[src/rtl/axil_settings_pkg.sv]
// Shared FSM state types and AXI response codes for the AXI-Lite settings bridge.
package axil_settings_pkg;

    typedef enum logic [1:0] {
        W_IDLE,
        W_STB,
        W_RESP
    } w_state_t;

    typedef enum logic [1:0] {
        R_IDLE,
        R_FETCH,
        R_RESP
    } r_state_t;

    localparam logic [1:0] RESP_OKAY   = 2'b00;
    localparam logic [1:0] RESP_SLVERR = 2'b10;

endpackage

[src/rtl/axil_settings_bridge.sv]
// AXI4-Lite slave that turns writes into one-cycle settings-bus strobes and reads into register-bank fetches.
// Optional: define AXIL_SETTINGS_STRB_CHECK_EN to reject partial-strobe writes with SLVERR and no strobe.
module axil_settings_bridge
    import axil_settings_pkg::*;
#(
    parameter int C_DATAWIDTH = 32,
    parameter int C_ADDRWIDTH = 32
) (
    input  logic                       clk,
    input  logic                       rst,
    input  logic [C_ADDRWIDTH-1:0]     s_axi_awaddr,
    input  logic                       s_axi_awvalid,
    output logic                       s_axi_awready,
    input  logic [C_DATAWIDTH-1:0]     s_axi_wdata,
    input  logic [C_DATAWIDTH/8-1:0]   s_axi_wstrb,
    input  logic                       s_axi_wvalid,
    output logic                       s_axi_wready,
    output logic [1:0]                 s_axi_bresp,
    output logic                       s_axi_bvalid,
    input  logic                       s_axi_bready,
    input  logic [C_ADDRWIDTH-1:0]     s_axi_araddr,
    input  logic                       s_axi_arvalid,
    output logic                       s_axi_arready,
    output logic [C_DATAWIDTH-1:0]     s_axi_rdata,
    output logic [1:0]                 s_axi_rresp,
    output logic                       s_axi_rvalid,
    input  logic                       s_axi_rready,
    output logic [C_DATAWIDTH-1:0]     set_data,
    output logic [C_ADDRWIDTH-1:0]     set_addr,
    output logic                       set_stb,
    output logic [C_ADDRWIDTH-1:0]     get_addr,
    input  logic [C_DATAWIDTH-1:0]     get_data
);

    w_state_t w_state;
    r_state_t r_state;

    logic                     aw_have, w_have;
    logic [C_ADDRWIDTH-1:0]   aw_addr_q;
    logic [C_DATAWIDTH-1:0]   w_data_q;
    logic [C_DATAWIDTH/8-1:0] w_strb_q;

    logic                     aw_fire, w_fire, ar_fire;
    logic                     aw_next, w_next;
    logic [C_ADDRWIDTH-1:0]   addr_sel;
    logic [C_DATAWIDTH-1:0]   data_sel;
    logic [C_DATAWIDTH/8-1:0] strb_sel;
    logic                     strb_ok;

    assign aw_fire = s_axi_awvalid && s_axi_awready;
    assign w_fire  = s_axi_wvalid && s_axi_wready;
    assign ar_fire = s_axi_arvalid && s_axi_arready;
    assign aw_next = aw_have || aw_fire;
    assign w_next  = w_have || w_fire;

    // A channel arriving on the completing edge is taken straight from the bus.
    assign addr_sel = aw_fire ? s_axi_awaddr : aw_addr_q;
    assign data_sel = w_fire ? s_axi_wdata : w_data_q;
    assign strb_sel = w_fire ? s_axi_wstrb : w_strb_q;

`ifdef AXIL_SETTINGS_STRB_CHECK_EN
    assign strb_ok = &strb_sel;
`else
    // Strobes are ignored; the OR keeps the strobe path read so nothing dangles.
    assign strb_ok = (&strb_sel) | 1'b1;
`endif

    // NOTE: state registers use non-blocking assignments so every flop samples pre-edge values.
    always_ff @(posedge clk) begin
        if (rst) begin
            w_state       <= W_IDLE;
            aw_have       <= 1'b0;
            w_have        <= 1'b0;
            aw_addr_q     <= '0;
            w_data_q      <= '0;
            w_strb_q      <= '0;
            s_axi_awready <= 1'b0;
            s_axi_wready  <= 1'b0;
            s_axi_bvalid  <= 1'b0;
            s_axi_bresp   <= RESP_OKAY;
            set_stb       <= 1'b0;
            set_addr      <= '0;
            set_data      <= '0;
        end else begin
            case (w_state)
                W_IDLE: begin
                    if (aw_fire) aw_addr_q <= s_axi_awaddr;
                    if (w_fire) begin
                        w_data_q <= s_axi_wdata;
                        w_strb_q <= s_axi_wstrb;
                    end
                    if (aw_next && w_next) begin
                        w_state       <= W_STB;
                        aw_have       <= 1'b0;
                        w_have        <= 1'b0;
                        s_axi_awready <= 1'b0;
                        s_axi_wready  <= 1'b0;
                        set_addr      <= addr_sel;
                        set_data      <= data_sel;
                        set_stb       <= strb_ok;
                        s_axi_bresp   <= strb_ok ? RESP_OKAY : RESP_SLVERR;
                    end else begin
                        aw_have       <= aw_next;
                        w_have        <= w_next;
                        s_axi_awready <= !aw_next;
                        s_axi_wready  <= !w_next;
                    end
                end
                W_STB: begin
                    set_stb      <= 1'b0;
                    s_axi_bvalid <= 1'b1;
                    w_state      <= W_RESP;
                end
                W_RESP: begin
                    if (s_axi_bready) begin
                        s_axi_bvalid  <= 1'b0;
                        s_axi_awready <= 1'b1;
                        s_axi_wready  <= 1'b1;
                        w_state       <= W_IDLE;
                    end
                end
                default: w_state <= W_IDLE;
            endcase
        end
    end

    // Read side: address out in R_FETCH, bank reply captured on the following edge.
    always_ff @(posedge clk) begin
        if (rst) begin
            r_state       <= R_IDLE;
            s_axi_arready <= 1'b0;
            s_axi_rvalid  <= 1'b0;
            s_axi_rdata   <= '0;
            s_axi_rresp   <= RESP_OKAY;
            get_addr      <= '0;
        end else begin
            case (r_state)
                R_IDLE: begin
                    if (ar_fire) begin
                        get_addr      <= s_axi_araddr;
                        s_axi_arready <= 1'b0;
                        r_state       <= R_FETCH;
                    end else begin
                        s_axi_arready <= 1'b1;
                    end
                end
                R_FETCH: begin
                    s_axi_rdata  <= get_data;
                    s_axi_rresp  <= RESP_OKAY;
                    s_axi_rvalid <= 1'b1;
                    r_state      <= R_RESP;
                end
                R_RESP: begin
                    if (s_axi_rready) begin
                        s_axi_rvalid  <= 1'b0;
                        s_axi_arready <= 1'b1;
                        r_state       <= R_IDLE;
                    end
                end
                default: r_state <= R_IDLE;
            endcase
        end
    end

endmodule

[config.mk]
export PLATFORM = ihp-sg13g2
export DESIGN_NAME = axil_settings_bridge
export DESIGN_NICKNAME = d
export VERILOG_FILES = /design/src/rtl/axil_settings_pkg.sv /design/src/rtl/axil_settings_bridge.sv
export SDC_FILE = /design/constraint.sdc
export NUM_CORES = 1
export LEC_CHECK = 0
export BUFFER_PORTS_ARGS = -buffer_cell sg13g2_buf_2
export CAP_MARGIN = 5
export CELL_PAD_IN_SITES_DETAIL_PLACEMENT = 0
export CELL_PAD_IN_SITES_GLOBAL_PLACEMENT = 1
export CORE_MARGIN = 20
export CORE_UTILIZATION = 30
export DETAILED_ROUTE_END_ITERATION = 8
export GPL_TIMING_DRIVEN = 0
export PLACE_DENSITY = 0.58
export SLEW_MARGIN = 30
export SYNTH_ARGS = -nofsm -noshare
export SYNTH_HDL_FRONTEND = slang
export SYNTH_SLANG_ARGS = --single-unit
[constraint.sdc]
create_clock -name clk -period 2.1 [get_ports clk]
set_input_delay 0.21 -clock clk [delete_from_list [all_inputs] [get_ports clk]]
set_output_delay 0.21 -clock clk [all_outputs]
set_load 0.005 [all_outputs]
==> flow_summary.yaml, run 1 <==
run_status:
  status: "complete, no violations"
clock_network:
  clock_path_buffers: 3
  holdBufCountCts: 0
  cts_setup_buffers: 0
  root_buffer: "buf_8"
  cts_sinks: 204
  clk_pin_slew_ns: 0.03
  htree_num_levels: 2
  cts_resized: 0
  numCtsBuffers: 31
  cts_tree: "done"
  clk_latency_ns: 0.31
drt:
  routed_wl_mm: 53.22
  final_antenna_net_count: 0
  firstDrtPassIters: 5
  drtIter0Drc: 399
  metal4_length_um: 387
  vias: 9353
  wl_metal3_mm: 25.23
  drt-metal2-wl_mm: 27.58
  drt-vias-per-instance: 5.492
  drc: 0
  wire_per_inst_um: 31.25
synthesis:
  syn_inst: 1091
  synth_top_area_share_pct: 54.63
  synth_top_cell_by_area: "dfrbpq_1"
  synth_seq_cells: 204
  yosysSeqAreaShare_pct: 54.63
  synth_area_um2: 18290
  synth.distinct_cells: 22
  ys_warn_count: 1
  syn-mean-instance-area_um2: 16.77
  synth_area_leaders: "dfrbpq_1 (55%), o21ai_1 (8.2%), a21oi_1 (6.8%)"
placement:
  dp_hpwl_mm: 43.41
  place_congestion: 0.5950
  port-buffer-count: 265
  pre_cts_ws_ns: 0.1939
timing:
  fin_crit_sh_pct: 91.46
  period_needed_ns: 1.921
  fin_ws_ns: 0.1794
  fin_setup_tns_ns: 0
  finalClockSkew_ns: 0.01190
  worst_pin_slew_ns: 0.3316
  rsz0062_at_grt: "no"
  relSlewSlack_pct: 86.77
  finalSetupViolCount: 0
  drv_slew: 0
  fmax_mhz: 520.7
  hold_violations: 0
  drv_fanout: 0
setup_path:
  arrival_ns: 2.08
  crit_family: "buffers and inverters"
  worstPathCellList: "buf_2 -> buf_1 -> a21oi_1 -> or3_1 -> buf_4 -> buf_16 -> buf_1 -> buf_8 -> buf_1 -> a221oi_1"
  crit_top_cell: "buf_1"
  critPathMaxFanout: 8
  critPathKind: "reg -> reg"
  cp-start-kind: "flip-flop"
  r2r_end: "set_addr[1]"
  critPathMaxStageDelay_ns: 0.23
  crit_slowest_cell: "buf_1"
  rrSetupSlack_ns: 0.18
  end_kind: "flip-flop"
  r2r_cells: 10
  worst-path-buf-inv: 7
  required_ns: 2.26
  worstReg2RegStart: "s_axi_awready"
power_and_ir_drop:
  p_clk_share_pct: 32.8
  ir_drop_mv: 9.417
  leakage_nw: 2305
  powerDensity_nw_per_um2: 412.9
  p_int_mw: 8.129
  total_power_mw: 10.06
  comb_power_share_pct: 11.2
  power_frac_seq_pct: 56.1
  p_sw_share_pct: 19.18
  p_sw_mw: 1.930
cells_and_area:
  drive_above_1_share_pct: 20.90
  fin_util_pct: 40.83
  area_growth_pct: 33.20
  antenna_cells: 0
  nets: 1841
floorplan:
  die_h_um: 286.9
  rows: 64
  die_w_um: 286.9
  ios: 277
  coreArea_um2: 59690
  dieArea_um2: 82340
  tap_cells: 0
  initial_utilization_pct: 30.65
global_route:
  grt_pass1_vias: 10188
  antenna_found_initial: 0
  grt_first_pass_wirelength_mm: 77.09
  grtUsageTotal_pct: 8.295
  grt_max_degree: 9
  grt_overflow: 0
hold_path:
  whs_endpoint: "s_axi_rdata[14]"
  min-delay-path-class: "in -> reg"
  min_from: "get_data[14]"
  min_path_cells: 3
run:
  max_cap_violations: 0
## sequential cells by signal, indices dropped and copies added (netlist names)
name and count:
set_data 32, get_addr 32, aw_addr_q 32, w_data_q 32, s_axi_wready 1, w_state 2, set_stb 1, w_have 1
set_addr 32, s_axi_rvalid 1, s_axi_arready 1, s_axi_awready 1, aw_have 1, s_axi_bvalid 1, r_state 2, s_axi_rdata 32
## per-stage QoR
step | area [um2] | hold slack (ns) | instances
final | 24370 | 0.07506 | 1703
after global routing | 24370 | 0.03286 | 1703
after CTS | 24370 | 0.03911 | 1703
after detailed placement | 22970 | 0.2916 | 1669
after global placement | 22190 | 0.2857 | 1562
after floorplan | 19790 | 0.2728 | 1297
## worst reg2reg max path, stage delays in order, from the launching register on
cell	delay, ns
dfrbpq_1	0.21
buf_2	0.11
buf_1	0.19
a21oi_1	0.21
or3_1	0.18
buf_4	0.09
buf_16	0.08
buf_1	0.23
buf_8	0.15
buf_1	0.15
a221oi_1	0.18
## final cells by class
class | instances | area, um2
Fill cell | 3850 | 35320
Buffer | 130 | 1227
Clock inverter | 1 | 10.89
Tie cell | 208 | 1510
Inverter | 70 | 381.0
Sequential cell | 204 | 9994
Clock buffer | 33 | 1388
Timing Repair Buffer | 372 | 3181
Multi-Input combinational cell | 685 | 6679
## per-layer routing
layer   global-route usage [%]  part of all wire [%]  vias to the layer above
Metal2                   19.34                    52                     4270
Metal3                   14.30                    47                       81
Metal4                       0                  0.73                        4
Metal1                       -                     -                     4998
Metal5                       0                 0.041                        -
## power groups by stage
stage / Combinational (mW) / Clock, mW / Sequential, mW
6_report: 1.12 / 3.30 / 5.64
5_1_grt: 1.25 / 3.50 / 5.65
4_1_cts: 1.13 / 3.37 / 5.64
3_5_place_dp: 1.13 / 0 / 5.69
3_3_place_gp: 1.05 / 0 / 5.68
2_1_floorplan: 0.601 / 0 / 5.67
## kinds of logic (layout without fill, tap and decap cells)
group,count (synthesis),count (layout),synth area share [%]
DFF,204,204,54.63
buffers and inverters,200,606,8.787
and+or+nand+nor,317,317,16.32
AOI/OAI and AO/OA,368,368,20.18
other,2,208,0.07934
## cells in the mapped netlist
library cell,number
buf_2,43
buf_4,5
nand3b_1,64
buf_1,73
nand2b_1,71
buf_16,1
nor2b_1,3
nor3_1,5
dfrbpq_1,204
nand3_1,96
a21oi_1,137
o21ai_1,166
nand2_1,67
tiehi,1
inv_1,70
or3_1,2
nor2_1,4
a221oi_1,65
tielo,1
and2_1,4
buf_8,8
or2_1,1
## cells in the final DEF (no fill, tap or decap), types with 67 or more instances in the layout
cell type,instances
a21oi_1,137
buf_2,308
nand2b_1,71
buf_1,180
dfrbpq_1,204
nand3_1,96
o21ai_1,166
tiehi,204
nand2_1,67
inv_1,70
## worst max-delay path by stage
stage	depth (start not counted)	startpoint	endpoint
2_1_floorplan	8	w_state[1]	set_addr[24]
5_1_grt	10	s_axi_awready	set_data[26]
4_1_cts	10	s_axi_awready	set_addr[1]
3_5_place_dp	10	s_axi_awready	set_data[17]
3_3_place_gp	4	rst	s_axi_rdata[30]
6_report	10	s_axi_awready	set_addr[1]
(Power assumes the default switching activity.)
==> inputs of run 2 (changes only) <==
--- a/config.mk
+++ b/config.mk
@@ -5,6 +5,7 @@
 export SDC_FILE = /design/constraint.sdc
 export NUM_CORES = 1
 export LEC_CHECK = 0
+export ABC_AREA = 0
 export BUFFER_PORTS_ARGS = -buffer_cell sg13g2_buf_2
 export CAP_MARGIN = 5
 export CELL_PAD_IN_SITES_DETAIL_PLACEMENT = 0
@@ -12,7 +13,6 @@
 export CORE_MARGIN = 20
 export CORE_UTILIZATION = 30
 export DETAILED_ROUTE_END_ITERATION = 8
-export GPL_TIMING_DRIVEN = 0
 export PLACE_DENSITY = 0.58
 export SLEW_MARGIN = 30
 export SYNTH_ARGS = -nofsm -noshare
==> flow_summary.yaml, run 2 (same netlist as run 1, synthesis figures left out) <==
clock_network:
  cts_setup_buffers: 0
  clock_path_buffers: 3
  clk_pin_slew_ns: 0.03
  htree_num_levels: 2
  clk_latency_ns: 0.30
  cts_sinks: 204
  holdBufCountCts: 0
  cts_tree: "done"
  cts_resized: 0
  root_buffer: "buf_8"
  numCtsBuffers: 31
setup_path:
  end_kind: "flip-flop"
  arrival_ns: 1.71
  critPathMaxFanout: 8
  cp-start-kind: "flip-flop"
  required_ns: 2.27
  critPathKind: "reg -> reg"
power_and_ir_drop:
  comb_power_share_pct: 10.0
  p_sw_mw: 1.821
  p_int_mw: 8.070
  p_clk_share_pct: 32.9
  power_frac_seq_pct: 57.0
  ir_drop_mv: 7.530
  powerDensity_nw_per_um2: 418.8
  leakage_nw: 2342
  p_sw_share_pct: 18.41
floorplan:
  die_w_um: 286.9
  coreArea_um2: 59690
  rows: 64
  tap_cells: 0
  initial_utilization_pct: 30.65
  ios: 277
  die_h_um: 286.9
  dieArea_um2: 82340
global_route:
  grtUsageTotal_pct: 7.202
  grt_pass1_vias: 9907
  grt_max_degree: 9
  antenna_found_initial: 0
  grt_first_pass_wirelength_mm: 68.99
  grt_overflow: 0
cells_and_area:
  nets: 1769
  area_growth_pct: 29.14
  final_common_cell: "buf_2"
  drive_above_1_share_pct: 19.07
  layout_common_cells: "buf_2 (273), dfrbpq_1 (204), tiehi (204)"
  antenna_cells: 0
timing:
  finalClockSkew_ns: 0.007973
  fin_ws_ns: 0.5612
  fin_setup_tns_ns: 0
  hold_violations: 0
  drv_fanout: 0
  drv_slew: 0
  period_needed_ns: 1.539
  fmax_mhz: 649.9
  worst_pin_slew_ns: 0.4022
  relSlewSlack_pct: 83.96
  fin_crit_sh_pct: 73.27
  finalSetupViolCount: 0
  rsz0062_at_grt: "no"
  fin_hold_ws_ns: 0.08240
run:
  max_cap_violations: 0
drt:
  routed_wl_mm: 46.36
  drc: 0
  final_antenna_net_count: 0
  firstDrtPassIters: 4
  drtIter0Drc: 327
  drt-vias-per-instance: 5.482
  vias: 8941
  wire_per_inst_um: 28.42
run_status:
  status: "complete, no violations"
placement:
  dp_hpwl_mm: 37.63
  place_congestion: 0.5937
  port-buffer-count: 268
  pre_cts_ws_ns: 0.5232
hold_path:
  min-delay-path-class: "in -> reg"
-- run 2: critical path: stages (launching register included) --
cell and delay [ns]:
dfrbpq_1 0.24, or2_1 0.14, buf_1 0.18, buf_1 0.23, buf_1 0.20, buf_1 0.22, o21ai_1 0.11, a21oi_1 0.08
-- run 2: per-stage QoR --
stage / util [%] / power (mW) / cells / instance area [um2]
after floorplan: - / 6.269 / 1297 / 19790
after global placement: 37.24 / 6.691 / 1597 / 22230
after detailed placement: 37.24 / 6.694 / 1597 / 22230
after CTS: 39.58 / 9.993 / 1631 / 23630
after global routing: 39.58 / 10.25 / 1631 / 23630
final: 39.58 / 9.893 / 1631 / 23630
-- run 2: layout make-up --
cell class	count	area (um2)
fillers	3873	36060
clock buffers	33	1388
flip-flops and latches	204	9994
clock inverters	1	10.89
tie cells	208	1510
repair buffers	430	3663
multi-input cells	685	6679
inverters	70	381.0
-- run 2: final timing paths --
| kind | startpoint | endpoint | slack (ns) | cells after the start |
|---|---|---|---|---|
| hold / removal | get_data[18] | s_axi_rdata[18] | 0.08 | 3 |
| setup / recovery | w_state[0] | aw_addr_q[12] | 0.56 | 7 |
| hold reg to reg | s_axi_rdata[17] | s_axi_rdata[17] | 0.29 | 2 |
| setup reg to reg | w_state[0] | aw_addr_q[12] | 0.56 | 7 |
-- run 2: power by group through the flow --
stage | Clock, mW | Combinational, mW | Sequential (mW)
floorplan | 0 | 0.601 | 5.67
global placement | 0 | 1.01 | 5.68
detailed placement | 0 | 1.00 | 5.69
CTS | 3.34 | 1.01 | 5.65
global route | 3.47 | 1.12 | 5.66
finish | 3.26 | 0.992 | 5.64
-- run 2: metal layers --
layer / vias to the layer above / GRT usage [%] / wire, um
Metal1: 4845 / - / -
Metal2: 4037 / 16.60 / 24150
Metal3: 55 / 12.54 / 21920
Metal4: 4 / 0.03675 / 270
Metal5: - / 0 / 11
